This design was run with a modified .lib file in place of the original IHP SG13G2 PDK's. Gate delays, capacitances and power were changed (see the excerpt below), so these are not the results of the original IHP SG13G2. The PDK's .lef, .gds and wire RC files are unchanged.

`config.mk`:
```
export PLATFORM = ihp-sg13g2
export DESIGN_NAME = screen_ctrl
export DESIGN_NICKNAME = d
export VERILOG_FILES = /design/src/rtl/screen_ctrl.sv
export SDC_FILE = /design/constraint.sdc
export NUM_CORES = 1
export LEC_CHECK = 0
export ABC_AREA = 1
export ABC_CLOCK_PERIOD_IN_PS = 1500
export BUFFER_PORTS_ARGS = -buffer_cell sg13g2_buf_2
export CAP_MARGIN = 15
export CORE_MARGIN = 20
export CORE_UTILIZATION = 49
export DETAILED_ROUTE_END_ITERATION = 8
export LIB_FILES = /design/modified/sg13g2_stdcell_typ_1p20V_25C.lib
export PLACE_DENSITY = 0.78
export REMOVE_ABC_BUFFERS = 1
export SYNTH_ARGS = -nofsm -noshare
export SYNTH_HDL_FRONTEND = slang
export SYNTH_SLANG_ARGS = --single-unit
```
`constraint.sdc`:
```
create_clock -name clk -period 1.5 [get_ports clk]
set_input_delay 0.225 -clock clk [delete_from_list [all_inputs] [get_ports clk]]
set_output_delay 0.225 -clock clk [all_outputs]
set_load 0.1 [all_outputs]
```
`src/rtl/screen_ctrl.sv`:
```
// Screen sequencer (START/GAME/END) with frame-aligned transitions and a registered pixel mux.
// Pixel latency is 1 clock. Requests are latched and committed only on frame_start. There is no backpressure.
module screen_ctrl #(
    parameter int BLINK_FRAMES = 30,
    parameter int END_FRAMES   = 600
) (
    input  logic        clk,
    input  logic        rst,
    input  logic        frame_start,
    input  logic        video_on,
    input  logic        btn_start,
    input  logic        game_over,
    input  logic [11:0] start_rgb,
    input  logic [11:0] game_rgb,
    input  logic [11:0] end_rgb,
    output logic [3:0]  r,
    output logic [3:0]  g,
    output logic [3:0]  b,
    output logic [1:0]  screen,
    output logic        game_clr
);

    typedef enum logic [1:0] {
        ST_START = 2'd0,
        ST_GAME  = 2'd1,
        ST_END   = 2'd2
    } state_t;

    localparam logic [7:0] BLINK_LAST = 8'(BLINK_FRAMES - 1);
    localparam logic [9:0] END_LAST   = 10'(END_FRAMES - 1);

    state_t      state;
    state_t      next_state;
    logic        pend;
    logic        blink_hidden;
    logic [7:0]  blink_cnt;
    logic [9:0]  end_cnt;
    logic        req;
    logic        commit;
    logic [11:0] pix;

    always_comb begin
        req        = 1'b0;
        next_state = ST_START;
        pix        = 12'h000;
        case (state)
            ST_START: begin
                req        = btn_start;
                next_state = ST_GAME;
                pix        = blink_hidden ? 12'h000 : start_rgb;
            end
            ST_GAME: begin
                req        = game_over;
                next_state = ST_END;
                pix        = game_rgb;
            end
            ST_END: begin
                req        = btn_start | (frame_start & (end_cnt == END_LAST));
                next_state = ST_START;
                pix        = end_rgb;
            end
            default: begin
                req        = 1'b0;
                next_state = ST_START;
                pix        = 12'h000;
            end
        endcase
    end

    // A request raised on a frame_start cycle commits immediately.
    assign commit = frame_start & (pend | req);
    assign screen = state;

    always_ff @(posedge clk) begin
        if (rst) begin
            state        <= ST_START;
            pend         <= 1'b0;
            blink_hidden <= 1'b0;
            blink_cnt    <= 8'd0;
            end_cnt      <= 10'd0;
            game_clr     <= 1'b0;
            {r, g, b}    <= 12'h000;
        end else begin
            game_clr  <= 1'b0;
            {r, g, b} <= video_on ? pix : 12'h000;
            if (commit) begin
                state <= next_state;
                pend  <= 1'b0;
                case (next_state)
                    ST_GAME:  game_clr <= 1'b1;
                    ST_END:   end_cnt  <= 10'd0;
                    default: begin
                        blink_cnt    <= 8'd0;
                        blink_hidden <= 1'b0;
                    end
                endcase
            end else begin
                pend <= pend | req;
                if (frame_start && state == ST_START) begin
                    if (blink_cnt == BLINK_LAST) begin
                        blink_cnt    <= 8'd0;
                        blink_hidden <= ~blink_hidden;
                    end else begin
                        blink_cnt <= blink_cnt + 8'd1;
                    end
                end
                if (frame_start && state == ST_END && end_cnt != END_LAST)
                    end_cnt <= end_cnt + 10'd1;
            end
        end
    end

endmodule

```
`ihp-sg13g2_excerpts/config.mk`:
```
# Some lines of ihp-sg13g2/config.mk
# A value set with ?= is a default, which the design's own settings replace.
export DONT_USE_CELLS += \
sg13g2_lgcp_1 \
sg13g2_sighold \
sg13g2_slgcp_1 \
sg13g2_dfrbp_2
export IO_PLACER_V ?= Metal2
export IO_PLACER_H ?= Metal3
export CORE_MARGIN ?= 17.5
export PLACE_DENSITY ?= 0.65
export MIN_ROUTING_LAYER    ?= Metal2
export MAX_ROUTING_LAYER    ?= Metal5
```
`ihp-sg13g2_excerpts/tech.lef`:
```
# Some lines of ihp-sg13g2/lef/sg13g2_tech.lef
LAYER Metal1
  TYPE ROUTING ;
  DIRECTION HORIZONTAL ;
  PITCH 0.42 ;
  WIDTH 0.16 ;
END Metal1
LAYER Metal2
  TYPE ROUTING ;
  DIRECTION VERTICAL ;
  PITCH 0.48 ;
  WIDTH 0.20 ;
END Metal2
LAYER Metal3
  TYPE ROUTING ;
  DIRECTION HORIZONTAL ;
  PITCH 0.42 ;
  WIDTH 0.20 ;
END Metal3
LAYER Metal4
  TYPE ROUTING ;
  DIRECTION VERTICAL ;
  PITCH 0.48 ;
  WIDTH 0.20 ;
END Metal4
LAYER Metal5
  TYPE ROUTING ;
  DIRECTION HORIZONTAL ;
  PITCH 0.42 ;
  WIDTH 0.20 ;
END Metal5
# Some lines of ihp-sg13g2/lef/sg13g2_stdcell.lef
SITE CoreSite
  CLASS CORE ;
  SIZE 0.48 BY 3.78 ;
END CoreSite
```
`ihp-sg13g2_excerpts/setRC.tcl`:
```
# Some lines of ihp-sg13g2/setRC.tcl
# kohm/um and pF/um, for estimates until the routed wires are extracted.
set_layer_rc -layer Metal2 -resistance 2.53519E-03 -capacitance 1.69121E-04
set_layer_rc -layer Metal3 -resistance 1.54329E-03 -capacitance 1.82832E-04
set_layer_rc -layer Metal4 -resistance 6.31424E-04 -capacitance 1.66454E-04
set_layer_rc -layer Metal5 -resistance 6.84051E-04 -capacitance 8.57431E-05
set_wire_rc -signal -resistance 2.07259E-03 -capacitance 1.73072E-04
set_wire_rc -clock -resistance 2.48603E-03 -capacitance 1.44812E-04
```
`ihp-sg13g2_excerpts/modified/cells.lib`:
```
/* modified .lib (not the original values) */
/* Excerpt of the modified library that the flow read. Cells: for some kinds of gate, the type with
   the most total area after synthesis of run 1. It also covers part of the worst setup path after
   layout of run 1. Delay tables are given for some arcs of that path, cut to the rows and columns
   near its slews and loads. Further tables are examples, with their first few index points only.
   Other cells, attributes and tables are omitted. */
/* /design/modified/sg13g2_stdcell_typ_1p20V_25C.lib (modified) */
library (sg13g2_stdcell_typ_1p20V_25C) {
  delay_model : table_lookup;
  capacitive_load_unit (1,pf);
  leakage_power_unit : "1pW";
  time_unit : "1ns";
  voltage_unit : "1V";
  nom_voltage : 1.2;
  power_lut_template (POWER_7x7ds1) {
    variable_1 : input_transition_time;
    variable_2 : total_output_net_capacitance;
  }
  lu_table_template (TIMING_DELAY_7x7ds1) {
    variable_1 : input_net_transition;
    variable_2 : total_output_net_capacitance;
  }
  power_lut_template (passive_POWER_7x1ds1) {
    variable_1 : input_transition_time;
  }
  cell (sg13g2_a21oi_1) {
    area : 9.072;
    cell_leakage_power : 70.9757;
    pin (Y) {
      direction : "output";
      function : "!((A1*A2)+B1)";
      timing () {
        related_pin : "A1";
        timing_sense : negative_unate;
        timing_type : combinational;
        cell_rise (TIMING_DELAY_7x7ds1) {
          index_1 ("0.0186, 0.0966");
          index_2 ("0.001, 0.0234");
          values ( \
            "0.0567613, 0.216231", \
            "0.0879038, 0.255506" \
          );
        }
      }
    }
    pin (A1) {
      direction : "input";
      capacitance : 0.0030742;
    }
    pin (A2) {
      direction : "input";
      capacitance : 0.00311048;
    }
    pin (B1) {
      direction : "input";
      capacitance : 0.00293586;
    }
  }
  cell (sg13g2_and3_1) {
    area : 12.7008;
    cell_leakage_power : 101.197;
    pin (X) {
      direction : "output";
      function : "(A*B*C)";
      timing () {
        related_pin : "A";
        timing_sense : positive_unate;
        timing_type : combinational;
        cell_rise (TIMING_DELAY_7x7ds1) {
          index_1 ("0.0186, 0.0966");
          index_2 ("0.001, 0.0234");
          values ( \
            "0.106981, 0.196955", \
            "0.144823, 0.235403" \
          );
        }
      }
    }
    pin (A) {
      direction : "input";
      capacitance : 0.00172429;
    }
    pin (B) {
      direction : "input";
      capacitance : 0.0017098;
    }
    pin (C) {
      direction : "input";
      capacitance : 0.00171529;
    }
  }
  cell (sg13g2_buf_1) {
    area : 7.2576;
    cell_leakage_power : 100.388;
    pin (X) {
      direction : "output";
      function : "A";
      timing () {
        related_pin : "A";
        timing_sense : positive_unate;
        timing_type : combinational;
        cell_rise (TIMING_DELAY_7x7ds1) {
          index_1 ("0.0186, 0.0966, 0.174");
          index_2 ("0.001, 0.0234, 0.039");
          values ( \
            "0.057653, 0.133765, 0.184314", \
            "0.0962502, 0.173104, 0.223735", \
            "0.120394, 0.198104, 0.248638" \
          );
        }
      }
    }
    pin (A) {
      direction : "input";
      capacitance : 0.00174281;
    }
  }
  cell (sg13g2_dfrbpq_1) {
    area : 48.9888;
    cell_leakage_power : 495.201;
    pin (Q) {
      direction : "output";
      function : "IQ";
    }
    pin (CLK) {
      direction : "input";
      capacitance : 0.00254811;
      internal_power () {
        rise_power (passive_POWER_7x1ds1) {
          index_1 ("0.0186, 0.0966");
          values ( \
            "0.0131457, 0.012686" \
          );
        }
      }
    }
    pin (D) {
      direction : "input";
      capacitance : 0.00130605;
    }
    pin (RESET_B) {
      direction : "input";
      capacitance : 0.00467973;
    }
    ff (IQ,IQN) {
      clear : "RESET_B'";
      clocked_on : "CLK";
      next_state : "D";
    }
  }
  cell (sg13g2_dfrbpq_2) {
    area : 50.8032;
    pin (Q) {
      direction : "output";
      function : "IQ";
      timing () {
        related_pin : "CLK";
        timing_sense : non_unate;
        timing_type : rising_edge;
        cell_rise (TIMING_DELAY_7x7ds1) {
          index_1 ("0.0186, 0.0966");
          index_2 ("0.001, 0.0468");
          values ( \
            "0.187576, 0.267954", \
            "0.229631, 0.309999" \
          );
        }
      }
    }
    pin (CLK) {
      direction : "input";
      capacitance : 0.00255674;
    }
    pin (D) {
      direction : "input";
      capacitance : 0.00130942;
    }
    pin (RESET_B) {
      direction : "input";
      capacitance : 0.00472026;
    }
    ff (IQ,IQN) {
      clear : "RESET_B'";
      clocked_on : "CLK";
      next_state : "D";
    }
  }
  cell (sg13g2_inv_1) {
    area : 5.4432;
    cell_leakage_power : 40.9521;
    pin (Y) {
      direction : "output";
      function : "!(A)";
      timing () {
        related_pin : "A";
        timing_sense : negative_unate;
        timing_type : combinational;
        cell_rise (TIMING_DELAY_7x7ds1) {
          index_1 ("0.0186, 0.0966, 0.174");
          index_2 ("0.001, 0.0234");
          values ( \
            "0.0238551, 0.0984804", \
            "0.0462067, 0.14776", \
            "0.0573728, 0.186795" \
          );
        }
      }
      internal_power () {
        related_pin : "A";
        rise_power (POWER_7x7ds1) {
          index_1 ("0.0186, 0.0966");
          index_2 ("0.001, 0.0234");
          values ( \
            "0.0013058, 0.00167918", \
            "0.00130541, 0.00147133" \
          );
        }
      }
    }
    pin (A) {
      direction : "input";
      capacitance : 0.00220794;
    }
  }
  cell (sg13g2_nand2_1) {
    area : 7.2576;
    cell_leakage_power : 50.3723;
    pin (Y) {
      direction : "output";
      function : "!(A*B)";
    }
    pin (A) {
      direction : "input";
      capacitance : 0.00271277;
    }
    pin (B) {
      direction : "input";
      capacitance : 0.00279943;
    }
  }
  cell (sg13g2_nand2_2) {
    area : 10.8864;
    pin (Y) {
      direction : "output";
      function : "!(A*B)";
      timing () {
        related_pin : "B";
        timing_sense : negative_unate;
        timing_type : combinational;
        cell_rise (TIMING_DELAY_7x7ds1) {
          index_1 ("0.0186, 0.0966, 0.174");
          index_2 ("0.001, 0.0468");
          values ( \
            "0.0334733, 0.122842", \
            "0.0663309, 0.181565", \
            "0.0832312, 0.228543" \
          );
        }
      }
    }
    pin (A) {
      direction : "input";
      capacitance : 0.00525612;
    }
    pin (B) {
      direction : "input";
      capacitance : 0.00537034;
    }
  }
  cell (sg13g2_nor2_1) {
    area : 7.2576;
    cell_leakage_power : 78.7773;
    pin (Y) {
      direction : "output";
      function : "!(A+B)";
      timing () {
        related_pin : "A";
        timing_sense : negative_unate;
        timing_type : combinational;
        cell_fall (TIMING_DELAY_7x7ds1) {
          index_1 ("0.0186, 0.0966");
          index_2 ("0.001, 0.0234, 0.039");
          values ( \
            "0.0344514, 0.105024, 0.152422", \
            "0.0704683, 0.168848, 0.219781" \
          );
        }
      }
    }
    pin (A) {
      direction : "input";
      capacitance : 0.00246295;
    }
    pin (B) {
      direction : "input";
      capacitance : 0.00236444;
    }
  }
  cell (sg13g2_o21ai_1) {
    area : 9.072;
    cell_leakage_power : 127.906;
    pin (Y) {
      direction : "output";
      function : "!((A1+A2)*B1)";
      timing () {
        related_pin : "A1";
        timing_sense : negative_unate;
        timing_type : combinational;
        cell_rise (TIMING_DELAY_7x7ds1) {
          index_1 ("0.0186, 0.0966");
          index_2 ("0.001, 0.0234, 0.039");
          values ( \
            "0.062831, 0.210209, 0.311125", \
            "0.0896274, 0.24067, 0.341852" \
          );
        }
      }
      internal_power () {
        related_pin : "B1";
        rise_power (POWER_7x7ds1) {
          index_1 ("0.0186, 0.0966, 0.174");
          index_2 ("0.001, 0.0234");
          values ( \
            "0.00165709, 0.00215961", \
            "0.00150703, 0.00192866", \
            "0.00165211, 0.00178712" \
          );
        }
      }
    }
    pin (A1) {
      direction : "input";
      capacitance : 0.00229265;
    }
    pin (A2) {
      direction : "input";
      capacitance : 0.00227161;
    }
    pin (B1) {
      direction : "input";
      capacitance : 0.00218255;
    }
  }
  cell (sg13g2_or2_1) {
    area : 9.072;
    cell_leakage_power : 90.767;
    pin (X) {
      direction : "output";
      function : "(A+B)";
    }
    pin (A) {
      direction : "input";
      capacitance : 0.00259219;
    }
    pin (B) {
      direction : "input";
      capacitance : 0.00241198;
    }
  }
  cell (sg13g2_or2_2) {
    area : 10.8864;
    pin (X) {
      direction : "output";
      function : "(A+B)";
      timing () {
        related_pin : "B";
        timing_sense : positive_unate;
        timing_type : combinational;
        cell_fall (TIMING_DELAY_7x7ds1) {
          index_1 ("0.0186, 0.0966");
          index_2 ("0.001, 0.0468, 0.078");
          values ( \
            "0.105089, 0.17736, 0.211888", \
            "0.136674, 0.209171, 0.243984" \
          );
        }
      }
    }
    pin (A) {
      direction : "input";
      capacitance : 0.00257889;
    }
    pin (B) {
      direction : "input";
      capacitance : 0.00239781;
    }
  }
  cell (sg13g2_tiehi) {
    area : 7.2576;
    cell_leakage_power : 32.517;
    pin (L_HI) {
      direction : "output";
      function : "1";
    }
  }
  cell (sg13g2_xnor2_1) {
    area : 14.5152;
    cell_leakage_power : 181.133;
    pin (Y) {
      direction : "output";
      function : "!(A^B)";
      timing () {
        related_pin : "A";
        timing_sense : non_unate;
        timing_type : combinational;
        cell_rise (TIMING_DELAY_7x7ds1) {
          index_1 ("0.0186, 0.0966");
          index_2 ("0.001, 0.0234");
          values ( \
            "0.0467806, 0.160317", \
            "0.0704665, 0.187981" \
          );
        }
      }
    }
    pin (A) {
      direction : "input";
      capacitance : 0.00590288;
    }
    pin (B) {
      direction : "input";
      capacitance : 0.00534273;
    }
  }
}
```
# results with the modified .lib
### Yosys cells after proc, flatten, opt, wreduce, memory -nomap -nowiden

Index checks and enable logic that the tools add are counted.
Widths: inputs -> output; s select.

* multiplexer cells: 16
* add/sub/neg operators: 2
* reductions and logical operators: 14
* equal/unequal tests: 9
* bitwise logic cells: 7

Operators with widths (number)
* $pmux 12 s3: 1
* $mux 8: 4
* $mux 10: 3
* $mux 12: 1
* $add 10x1->10 const B: 1
* $eq 10x10->1 const B: 1
* $ne 10x10->1 const B: 1
* $add 8x1->8 const B: 1
* $eq 8x5->1 const B: 1
* $reduce_or 2->1: 4
* $reduce_bool 2->1: 3
* $mux 1: 5
* $eq 2x1->1 const B: 2
* $eq 2x2->1 const B: 2
* $pmux 2 s2: 1
* $reduce_and 2->1: 2
* $logic_and 1x1->1: 3
* $not 1->1: 3
* $pmux 1 s3: 1
* $reduce_and 3->1: 1
* $and 1x1->1: 2
* $logic_not 2->1: 1
* $ne 2x1->1 const B: 1
* $ne 2x2->1 const B: 1
* $or 1x1->1: 2

* output and inout port bits: 15
* register bits: 35
* input bits: 42
* word-level logic and storage cells: 57

### Longest topological paths before layout

Gate-level depths: netlist of run 1.

* word-level depth: 8
* depth in mapped cells: 13
* mapped depth without buffers: 11

### Worst setup path before layout of run 1

No wires, ideal clock.

* path type: reg2reg
* from: reg state[1], in the netlist screen[1]
* to: reg blink_cnt[1]
* library setup time: 131 ps
* stages on the path, launching flop included: 13
* arrival: 1672 ps
* setup slack: -303 ps
* data required time: 1369 ps
* buffers on the path: 3
* clock period less this slack: 1803 ps
* path through: dfrbpq_1 inv_4 nor2_2 nand3_1 o21ai_1 buf_2 o21ai_1 buf_4 or2_1 buf_4 o21ai_1 nand2_1 inv_1

* cells in the longest elaborated chain, start to end: 6
* elaborated cells between the ends (all ways): 15
* those cells by class: 5 x eq/ne; 3 x mux; 2 x bitwise; 5 x reduce/logical

Ends and longest elaborated chain
* start: declaration: line 32 `state_t state;`
* start signal: assignment: line 87 `state <= next_state;`
* $eq 2x1->1 (tied with other cells): line 46 `case (state)`
* $pmux 2 s2 / $pmux 1 s3 (equally long branches): line 46
* $eq 2x2->1 (tied with other cells): line 89 `case (next_state)`
* $reduce_or 2->1 (no line) / $and 1x1->1 (equally long branches)
* $ne 2x2->1 (no line) / $reduce_bool 2->1 (equally long branches)
* $reduce_and 2->1 (no line)
* end signal: assignment: line 104 `blink_cnt <= blink_cnt + 8'd1;`
* end: declaration: line 36 `logic [7:0] blink_cnt;`

Several ways; a longest one is shown, not always the timed one.
A chain may end at the register's enable or synchronous reset.

### Worst setup path in the final report of run 1

* from: reg state[1], in the netlist screen[1]
* to: reg blink_cnt[2]

The elaborated chain is that of the path after synthesis.

### Cells and area after synthesis of run 1, for the excerpt's cell types

Cells by type
* dfrbpq_1: number 35, area of all instances 1714.6 µm²
* o21ai_1: number 56, area of all instances 508.0 µm²
* inv_1: number 62, area of all instances 337.5 µm²
* nand2_1: number 39, area of all instances 283.0 µm²
* nor2_1: number 20, area of all instances 145.2 µm²
* xnor2_1: number 8, area of all instances 116.1 µm²
* a21oi_1: number 5, area of all instances 45.4 µm²
* buf_1: number 4, area of all instances 29.0 µm²
* and3_1: number 1, area of all instances 12.7 µm²
* nand2_2: number 1, area of all instances 10.9 µm²
* or2_1: number 1, area of all instances 9.1 µm²
* tiehi: number 1, area of all instances 7.3 µm²
* types not in the excerpt (14): number 49, area of all instances 489.9 µm²
* total: number 282, area of all instances 3708.6 µm²

### Slew, load and delay along the final worst setup path of run 1

Extracted parasitics: loads include the wires, and delays are computed at the effective capacitance, not at the whole load.

* path type: reg2reg
* launch clock arrival: 0.2497 ns

Arcs
* dfrbpq_2: pins CLK -> Q, edge in and out rise -> rise, wire delay to the input 0.0000 ns, slew at the input 0.0503 ns, fanout 3, load capacitance 0.0143 pF, cell delay 0.2280 ns
* buf_1: pins A -> X, edge in and out rise -> rise, wire delay to the input 0.0000 ns, slew at the input 0.0474 ns, fanout 1, load capacitance 0.0048 pF, cell delay 0.0849 ns
* nor2_1: pins A -> Y, edge in and out rise -> fall, wire delay to the input 0.0000 ns, slew at the input 0.0347 ns, fanout 2, load capacitance 0.0060 pF, cell delay 0.0589 ns
* a21oi_1: pins A1 -> Y, edge in and out fall -> rise, wire delay to the input 0.0000 ns, slew at the input 0.0427 ns, fanout 2, load capacitance 0.0075 pF, cell delay 0.1134 ns
* o21ai_1: pins B1 -> Y, edge in and out rise -> fall, wire delay to the input 0.0001 ns, slew at the input 0.1075 ns, fanout 2, load capacitance 0.0061 pF, cell delay 0.0747 ns
* buf_2: pins A -> X, edge in and out fall -> fall, wire delay to the input 0.0000 ns, slew at the input 0.0564 ns, fanout 5, load capacitance 0.0232 pF, cell delay 0.1260 ns
* buf_1: pins A -> X, edge in and out fall -> fall, wire delay to the input 0.0002 ns, slew at the input 0.0555 ns, fanout 1, load capacitance 0.0069 pF, cell delay 0.0961 ns
* nand2_2: pins B -> Y, edge in and out fall -> rise, wire delay to the input 0.0000 ns, slew at the input 0.0364 ns, fanout 1, load capacitance 0.0094 pF, cell delay 0.0583 ns
* inv_4: pins A -> Y, edge in and out rise -> fall, wire delay to the input 0.0000 ns, slew at the input 0.0470 ns, fanout 8, load capacitance 0.0274 pF, cell delay 0.0475 ns
* or2_2: pins B -> X, edge in and out fall -> fall, wire delay to the input 0.0001 ns, slew at the input 0.0358 ns, fanout 8, load capacitance 0.0291 pF, cell delay 0.1563 ns
* o21ai_1: pins A1 -> Y, edge in and out fall -> rise, wire delay to the input 0.0002 ns, slew at the input 0.0661 ns, fanout 1, load capacitance 0.0035 pF, cell delay 0.0956 ns
* nand2_1: pins A -> Y, edge in and out rise -> fall, wire delay to the input 0.0000 ns, slew at the input 0.0746 ns, fanout 1, load capacitance 0.0037 pF, cell delay 0.0811 ns
* inv_1: pins A -> Y, edge in and out fall -> rise, wire delay to the input 0.0000 ns, slew at the input 0.0635 ns, fanout 1, load capacitance 0.0019 pF, cell delay 0.0405 ns

* arrival: 1.5118 ns
* data required time: 1.6169 ns
* setup slack: 0.1052 ns

# results with the modified .lib
==> out/summary.txt, run 1 <==
outcome - completed
antenna viol nets, final - 0
CP Cell Sequence - buf_1 > nor2_1 > a21oi_1 > o21ai_1 > buf_2 > buf_1 > nand2_2 > inv_4 > or2_2 > o21ai_1 > nand2_1 > inv_1
simple-gate area share of the yosys netlist - 22.6%
drt drc - 0
Metal3 Use GR - 10.5%
Net count, final - 456
initial DRC count - 69
crit path max fanout - 8
max-slew violation count - 0
Root Driver - buf_4
largest area contributor in the netlist - dfrbpq_1
startpoint types - flip-flop
Fillers - 397
period utilization - 93.0%
DP HPWL - 5870 um
Hold WS - 156 ps
clock buffer depth - 2
Crit Path Class - flip-flop to flip-flop
RSZ-0062 raised after global routing - yes
largest delay contributor family on the critical path - buffers and inverters
Skew-Pair Late Insertion Delay - 250 ps
power density cells - 487 nW/um2
Num Clock Sinks - 35
row count - 22
Top Usage Layer GRT - Metal2
Fmax - 0.717 GHz
DR pass1 iterations - 4
Rel. slew slack - 87.8%
grt ovf - 0
synth top area cells - dfrbpq_1 46%, o21ai_1 14%, inv_1 9.1%
share of layout cells above drive strength 1 - 24.2%
Layout Area Growth over Synthesis - 33.7%
post-synth top area share - 46.2%
Max rail drop VDD - 6670 uV
tap cells - 0
final core utilization - 69.0%
clock period minus worst slack - 1390 ps
number of diodes - 0
worst endpoint data arrival time - 1510 ps
clk slew on worst S/H paths - 50 ps
Final Hold Viols - 0
DIE AREA - 16100 um2
largest family of logic cells by synthesized area - simple AND/OR/NAND/NOR gates
Buffers on Ports - 56
Via density - 4.78
compound-cell area share of the yosys netlist - 15.3%
Synth cell types - 26
post-synthesis sequential area ratio - 46.2%
xor/xnor share of the synthesized area - 4.31%
initial antenna violation count - 0
Yosys reg bits - 35
Setup Viol. Count Final - 0
TritonCTS clock tree - built
Mapped Area - 3710 um2
vias in the first global route - 1940
core area - 7190 um2
commonest cells in the netlist - 62 x inv_1, 56 x o21ai_1, 39 x nand2_1, 35 x dfrbpq_1, 20 x nor2_1
Clock Skews - 7.94 ps
Buf+Inv Stages, Crit Path - 5
gr usage total - 6.40%
post-synthesis mux area share - 0%
CTS Buf Count - 9
GP Congestion - 0.530
first-pass GRT wire length - 11400 um
Slowest-stage cell, CP - dfrbpq_2
Synth warnings - 1
CTS H-tree lvls - 3
critical path endpoint category - flip-flop
Post-Syn Instances - 282
I/O pins - 57
Metal4 GRT Util - 0%
most frequent cell after synthesis - inv_1
chip width - 127 um
area occupied by multi-input gates - 1630 um2
max-fanout violation count - 0
via count - 1994
grt Metal2 use - 15.8%
worst hold path type - primary input to flip-flop
Leak - 0.110 uW
Required @ worst endpoint - 1620 ps
Slew @ Worst Pin - 306 ps
Register Area - 1720 um2
Primary FF master, synth - dfrbpq_1
Max Cap Viol - 0
drt wl/cell - 17.6 um
die height - 127 um
total wire length - 7340 um
syn avg cell area - 13.2 um2
number of hold buffers added after cts - 0
Initial Utilization - 51.6%
largest net degree at the start of global routing - 9
slowest stage delay, CP - 230 ps
[stage by stage]
step / worst slack [ps] / total power (uW) / std cells / area, um2 / setup TNS (ps)
final: 105 / 2420 / 417 / 4960 / 0
after global routing: -37.5 / 2510 / 417 / 4960 / -75.8
after CTS: 14.9 / 2410 / 406 / 4800 / 0
after detailed placement: 8.40 / 1910 / 392 / 4590 / 0
after global placement: 27.7 / 1910 / 392 / 4590 / 0
after floorplan: -485 / 1810 / 309 / 3890 / -10420
[routing by layer]
metal / share of wire (%) / vias to the layer above / routed length [um]
Metal1: - / 1129 / -
Metal2: 51 / 833 / 3730
Metal3: 46 / 32 / 3410
Metal4: 2.8 / 0 / 204
Metal5: 0 / - / 0
[cells by family (layout without fill, tap and decap cells)]
logic type	after synthesis	count (layout)
and+or+nand+nor	102	102
buffers and inverters	71	172
AOI/OAI and AO/OA	62	62
DFF	35	35
xor gates and xnor gates	11	11
other	1	35
[path summary, 6_finish.rpt]
check	end	startpoint	cells past startpoint	slack [ps]
hold reg to reg	end_cnt[8]	end_cnt[8]	2	350
setup reg to reg	blink_cnt[2]	screen[1]	12	110
setup / recovery	blink_cnt[2]	screen[1]	12	110
hold / removal	blink_cnt[5]	rst	2	160
[cells in the final DEF, fill, tap and decap left out]
master / Yosys / final
inv_1: 62 / 60
buf_2: 1 / 58
o21ai_1: 56 / 56
buf_1: 4 / 36
tiehi: 1 / 35
nand2_1: 39 / 33
dfrbpq_1: 35 / 31
nor2_1: 20 / 14
nor2b_1: 15 / 14
buf_4: 2 / 14
nand3_1: 13 / 13
nor2_2: 3 / 9
xnor2_1: 8 / 8
nand2_2: 1 / 7
a21oi_1: 5 / 5
dfrbpq_2: 0 / 4
xor2_1: 3 / 3
inv_2: 1 / 2
inv_4: 1 / 2
nor3_2: 0 / 2
nand2b_1: 2 / 2
nor4_1: 2 / 2
a21oi_2: 1 / 1
nor3_1: 3 / 1
and3_1: 1 / 1
nor2b_2: 0 / 1
or2_2: 0 / 1
nand3b_1: 1 / 1
and2_1: 1 / 1
[state kept, by name (all words and copies together) (netlist names)]
| register | flops |
|---|---|
| end_cnt | 10 |
| blink_cnt | 8 |
| b | 4 |
| g | 4 |
| r | 4 |
| screen | 2 |
| blink_hidden | 1 |
| game_clr | 1 |
| pend | 1 |
[timing repair]
action                                 in CTS  in global routing
gates resized for setup                     0                 24
setup buffers                               0                 11
endpoints found under the hold margin       0                  0
setup endpoints to repair                   0                 25
[where the power goes]
part           internal (uW)  total [uW]  switching, uW
clock                    287         494            207
sequential              1560        1570           11.6
combinational            104         349            244
total                   1950        2420            463
[final cells by class]
class	instances	area share, %
Tie cell	35	5.12
Sequential cell	35	34.7
Timing Repair Buffer	94	15.9
Inverter	64	7.32
Multi-Input combinational cell	175	32.8
Clock buffer	14	4.10
(Power assumes the default switching activity.)
==> run 2, diff against run 1 <==
--- a/config.mk
+++ b/config.mk
@@ -9,6 +9,7 @@
 export ABC_CLOCK_PERIOD_IN_PS = 1500
 export BUFFER_PORTS_ARGS = -buffer_cell sg13g2_buf_2
 export CAP_MARGIN = 15
+export CORE_ASPECT_RATIO = 0.9
 export CORE_MARGIN = 20
 export CORE_UTILIZATION = 49
 export DETAILED_ROUTE_END_ITERATION = 8
# results with the modified .lib
==> out/summary.txt, run 2 (synthesis gave the netlist of run 1 again) <==
chip width - 132 um (was 127 um)
number of diodes - 0 (unchanged)
number of hold buffers added after cts - 0 (unchanged)
Max rail drop VDD - 4640 uV (was 6670 uV)
Required @ worst endpoint - 1610 ps (was 1620 ps)
Layout Area Growth over Synthesis - 34.4% (was 33.7%)
Finished Cell Area - 4990 um2 (was 4960 um2)
Max Cap Viol - 0 (unchanged)
Fillers - 385 (was 397)
post-route setup TNS - -30.3 ps (was 0 ps)
Top reg by flops - end_cnt (unchanged)
DP HPWL - 6020 um (was 5870 um)
worst hold path type - primary input to flip-flop (unchanged)
Via density - 4.75 (was 4.78)
power density cells - 488 nW/um2 (was 487 nW/um2)
DIE AREA - 16100 um2 (about the same)
gr usage total - 6.52% (was 6.40%)
DR pass1 iterations - 4 (unchanged)
pre-CTS worst setup slack - -14.9 ps (was 8.40 ps)
Root Driver - buf_4 (unchanged)
Crit Path Class - flip-flop to flip-flop (unchanged)
CTS Buf Count - 9 (unchanged)
clock period minus worst slack - 1520 ps (was 1390 ps)
Num Clock Sinks - 35 (unchanged)
crit path max fanout - 8 (unchanged)
Fmax - 0.657 GHz (was 0.717 GHz)
clock buffer depth - 2 (unchanged)
Hold WS - 150 ps (was 156 ps)
clk slew on worst S/H paths - 50 ps (about the same)
vias in the first global route - 1943 (was 1940)
TritonCTS clock tree - built (unchanged)
Slew @ Worst Pin - 317 ps (was 306 ps)
Net count, final - 459 (was 456)
outcome - finished, violations left (was completed)
Rel. slew slack - 87.4% (was 87.8%)
row count - 21 (was 22)
Final Hold Viols - 0 (unchanged)
max-fanout violation count - 0 (unchanged)
largest registers - end_cnt (10), blink_cnt (8) (unchanged)
antenna viol nets, final - 0 (unchanged)
max reg flops - 10 (unchanged)
Skew-Pair Late Insertion Delay - 260 ps (was 250 ps)
Buffers on Ports - 56 (unchanged)
first-pass GRT wire length - 11800 um (was 11400 um)
largest net degree at the start of global routing - 9 (unchanged)
RSZ-0062 raised after global routing - yes (unchanged)
drt wl/cell - 18.3 um (was 17.6 um)
grt ovf - 0 (unchanged)
final worst setup slack - -22.4 ps (was 105 ps)
period utilization - 101% (was 93.0%)
commonest non-fill, non-tap cells in the layout - 59 x inv_1, 58 x buf_2, 56 x o21ai_1, 38 x buf_1, 36 x nand2_1 (was 60 x inv_1, 58 x buf_2, 56 x o21ai_1, 36 x buf_1, 35 x tiehi)
via count - 1994 (unchanged)
drt drc - 0 (unchanged)
worst endpoint data arrival time - 1630 ps (was 1510 ps)
violated checks - setup timing
most common cell after layout, fill and taps aside - inv_1 (unchanged)
Leak - 0.113 uW (was 0.110 uW)
tap cells - 0 (unchanged)
core area - 7240 um2 (was 7190 um2)
GP Congestion - 0.555 (was 0.530)
max-slew violation count - 0 (unchanged)
Placement Cell Area - 4590 um2 (about the same)
I/O pins - 57 (unchanged)
share of layout cells above drive strength 1 - 22.9% (was 24.2%)
Setup Viol. Count Final - 2 (was 0)
startpoint types - flip-flop (unchanged)
critical path endpoint category - flip-flop (unchanged)
die height - 123 um (was 127 um)
initial antenna violation count - 0 (unchanged)
Clock Skews - 10.2 ps (was 7.94 ps)
Initial Utilization - 51.2% (was 51.6%)
CTS H-tree lvls - 3 (unchanged)
total wire length - 7700 um (was 7340 um)
initial DRC count - 79 (was 69)
## run 2: area by class of cell
| class | count | area, um2 | area share, % |
|---|---|---|---|
| clock buffer | 14 | 203 | 4.08 |
| inverter | 64 | 379 | 7.61 |
| multi-input combinational | 175 | 1610 | 32.2 |
| sequential | 35 | 1720 | 34.5 |
| tie | 35 | 254 | 5.09 |
| timing repair buffer | 97 | 826 | 16.6 |
## run 2: stage by stage
step / power, uW / std cells / utilization (%)
final: 2430 / 420 / 68.9
after CTS: 2410 / 406 / 66.4
after global routing: 2530 / 420 / 68.9
after global placement: 1910 / 391 / 63.4
after detailed placement: 1920 / 391 / 63.4
after floorplan: 1810 / 309 / -
## run 2: metal layers
metal   vias to the layer above  GRT usage (%)  wire length (um)
Metal2                      815           15.6              4070
Metal1                     1139              -                 -
Metal4                        0         0.0857               203
Metal3                       40           10.9              3430
Metal5                        -              0                 0
## run 2: critical path, stage by stage, from the launching register on
cell and delay, ps:
dfrbpq_2 240, inv_4 40, nor2_2 90, nand3_1 130
o21ai_1 260, buf_1 170, nand2_2 80, inv_4 50
or2_2 120, o21ai_1 80, o21ai_1 100
## run 2: final timing paths
kind                   start            to  slack [ps]  cells past startpoint
hold / removal           rst  blink_cnt[5]         150                      2
hold reg to reg   end_cnt[8]    end_cnt[8]         350                      2
setup / recovery   screen[1]  blink_hidden         -20                     10
setup reg to reg   screen[1]  blink_hidden         -20                     10
## run 2: power breakdown
| part | switching, uW | internal [uW] | total (uW) |
|---|---|---|---|
| Combinational | 252 | 112 | 365 |
| Sequential | 10.7 | 1560 | 1570 |
| Clock | 211 | 287 | 498 |
| Total | 474 | 1960 | 2430 |
## run 2: what timing repair did
item	4_1_cts	5_1_grt
setup buffers	1	14
pin swaps	1	14
endpoints found under the hold margin	0	0
setup endpoints to repair	11	23
gates resized for setup	3	19
==> run 3, diff against run 2 <==
--- a/config.mk
+++ b/config.mk
@@ -6,15 +6,15 @@
 export NUM_CORES = 1
 export LEC_CHECK = 0
 export ABC_AREA = 1
-export ABC_CLOCK_PERIOD_IN_PS = 1500
+export ABC_CLOCK_PERIOD_IN_PS = 1600
 export BUFFER_PORTS_ARGS = -buffer_cell sg13g2_buf_2
 export CAP_MARGIN = 15
 export CORE_ASPECT_RATIO = 0.9
 export CORE_MARGIN = 20
-export CORE_UTILIZATION = 49
+export CORE_UTILIZATION = 54
 export DETAILED_ROUTE_END_ITERATION = 8
 export LIB_FILES = /design/modified/sg13g2_stdcell_typ_1p20V_25C.lib
-export PLACE_DENSITY = 0.78
+export PLACE_DENSITY = 0.82
 export REMOVE_ABC_BUFFERS = 1
 export SYNTH_ARGS = -nofsm -noshare
 export SYNTH_HDL_FRONTEND = slang
==> constraint.sdc (replaced) <==
create_clock -name clk -period 1.6 [get_ports clk]
set_input_delay 0.24 -clock clk [delete_from_list [all_inputs] [get_ports clk]]
set_output_delay 0.24 -clock clk [all_outputs]
set_load 0.1 [all_outputs]
# results with the modified .lib
==> out/summary.txt, run 3 (synthesis gave the netlist of run 1 again) <==
Placement Cell Area - 4490 um2 (was 4590 um2)
DIE AREA - 15100 um2 (was 16100 um2)
first-pass GRT wire length - 11900 um (was 11800 um)
vias in the first global route - 1944 (was 1943)
internal power - 1820 uW (was 1960 uW)
Buffers on Ports - 56 (unchanged)
total wire length - 7550 um (was 7700 um)
startpoint types - flip-flop (unchanged)
crit path max fanout - 8 (unchanged)
Skew-Pair Late Insertion Delay - 260 ps (about the same)
DR pass1 iterations - 4 (unchanged)
worst endpoint data arrival time - 1640 ps (was 1630 ps)
grt ovf - 0 (unchanged)
Max rail drop VDD - 4270 uV (was 4640 uV)
Initial Utilization - 56.5% (was 51.2%)
critical path endpoint category - flip-flop (unchanged)
non-filler cells, final - 399 (was 420)
drt wl/cell - 18.9 um (was 18.3 um)
Layout Area Growth over Synthesis - 28.4% (was 34.4%)
number of diodes - 0 (unchanged)
die height - 119 um (was 123 um)
switching share of total power - 19.5% (about the same)
TritonCTS clock tree - built (unchanged)
Clock Skews - 9.45 ps (was 10.2 ps)
Combinational Power Share - 13.7% (was 15.0%)
Finished Cell Area - 4760 um2 (was 4990 um2)
Fmax - 0.662 GHz (was 0.657 GHz)
DP Cell Count - 378 (was 391)
core area - 6570 um2 (was 7240 um2)
Final Hold Viols - 0 (unchanged)
CTS H-tree lvls - 3 (unchanged)
Rel. slew slack - 87.9% (was 87.4%)
outcome - completed (was finished, violations left)
Top reg by flops - end_cnt (unchanged)
drt drc - 0 (unchanged)
DP HPWL - 6190 um (was 6020 um)
Sequential Power Share - 65.4% (was 64.6%)
period utilization - 94.4% (was 101%)
Clock Power Share - 20.9% (was 20.5%)
Net count, final - 438 (was 459)
largest registers - end_cnt (10), blink_cnt (8) (unchanged)
max-slew violation count - 0 (unchanged)
Max Cap Viol - 0 (unchanged)
Via density - 4.87 (was 4.75)
Crit Path Class - flip-flop to flip-flop (unchanged)
Setup Viol. Count Final - 0 (was 2)
I/O pins - 57 (unchanged)
GP Congestion - 0.498 (was 0.555)
Root Driver - buf_4 (unchanged)
antenna viol nets, final - 0 (unchanged)
worst hold stages - 2 (unchanged)
clock period minus worst slack - 1510 ps (was 1520 ps)
initial DRC count - 91 (was 79)
Required @ worst endpoint - 1730 ps (was 1610 ps)
share of layout cells above drive strength 1 - 21.3% (was 22.9%)
most common cell after layout, fill and taps aside - inv_1 (unchanged)
gr usage total - 7.17% (was 6.52%)
Reg2Reg Depth - 10 (unchanged)
worst hold path type - primary input to flip-flop (unchanged)
commonest non-fill, non-tap cells in the layout - 61 x inv_1, 58 x buf_2, 56 x o21ai_1, 38 x nand2_1, 35 x tiehi (was 59 x inv_1, 58 x buf_2, 56 x o21ai_1, 38 x buf_1, 36 x nand2_1)
chip width - 127 um (was 132 um)
tap cells - 0 (unchanged)
P_sw - 441 uW (was 474 uW)
max reg flops - 10 (unchanged)
CTS Buf Count - 9 (unchanged)
row count - 20 (was 21)
Leak - 0.0936 uW (was 0.113 uW)
clock buffer depth - 2 (unchanged)
via count - 1943 (was 1994)
clk slew on worst S/H paths - 50 ps (about the same)
initial antenna violation count - 0 (unchanged)
Num Clock Sinks - 35 (unchanged)
max-fanout violation count - 0 (unchanged)
power density cells - 474 nW/um2 (was 488 nW/um2)
Slew @ Worst Pin - 303 ps (was 317 ps)
largest net degree at the start of global routing - 9 (unchanged)
run 3: metrics by stage:
stage	TNS [ps]	total power, uW	utilization, %	hold WS [ps]	setup slack, ps
after floorplan	-7980	1690	-	301	-385
after global placement	0	1780	68.4	330	21.8
after detailed placement	-291	1790	68.4	333	-76.6
after CTS	0	2260	71.8	147	29.0
after global routing	-229	2340	72.5	154	-41.6
final	0	2260	72.5	165	89.9
run 3: worst max-delay path, stage by stage, from the launching register on:
cell and delay [ps]:
dfrbpq_1 250, nand2_1 110, nor2_1 100, nand2_1 90, o21ai_1 130, buf_2 160
o21ai_1 110, or2_2 190, o21ai_1 110, nand2_1 90, inv_1 40
run 3: power by group through the flow:
| stage | Clock, uW | Sequential [uW] | Combinational (uW) |
|---|---|---|---|
| after floorplan | 0 | 1580 | 110 |
| after global placement | 0 | 1490 | 288 |
| after detailed placement | 0 | 1490 | 296 |
| after CTS | 487 | 1470 | 302 |
| after global routing | 525 | 1480 | 340 |
| final | 473 | 1480 | 309 |
run 3: final cells by class:
type | instances | area, um2
Fill cell | 346 | 1810
Sequential cell | 35 | 1720
Multi-Input combinational cell | 175 | 1570
Timing Repair Buffer | 76 | 657
Inverter | 64 | 357
Tie cell | 35 | 254
Clock buffer | 14 | 203
run 3: what timing repair did:
action,CTS,global route
hold buffers,0,0
pin swaps,1,2
setup buffers,3,4
endpoints found under the setup margin,10,18
gates cloned,0,0
gates resized for setup,0,6
run 3: path summary, 6_finish.rpt:
| check | startpoint | end | slack [ps] |
|---|---|---|---|
| hold reg to reg | blink_hidden | blink_hidden | 350 |
| setup / recovery | end_cnt[4] | blink_cnt[7] | 90 |
| setup reg to reg | end_cnt[4] | blink_cnt[7] | 90 |
| hold / removal | rst | blink_cnt[5] | 170 |
run 3: metal layers:
metal | part of all wire, % | GRT usage (%) | wire [um]
Metal5 | 0 | 0 | 0
Metal4 | 2.5 | 0 | 188
Metal3 | 45 | 11.1 | 3430
Metal2 | 52 | 18.5 | 3930
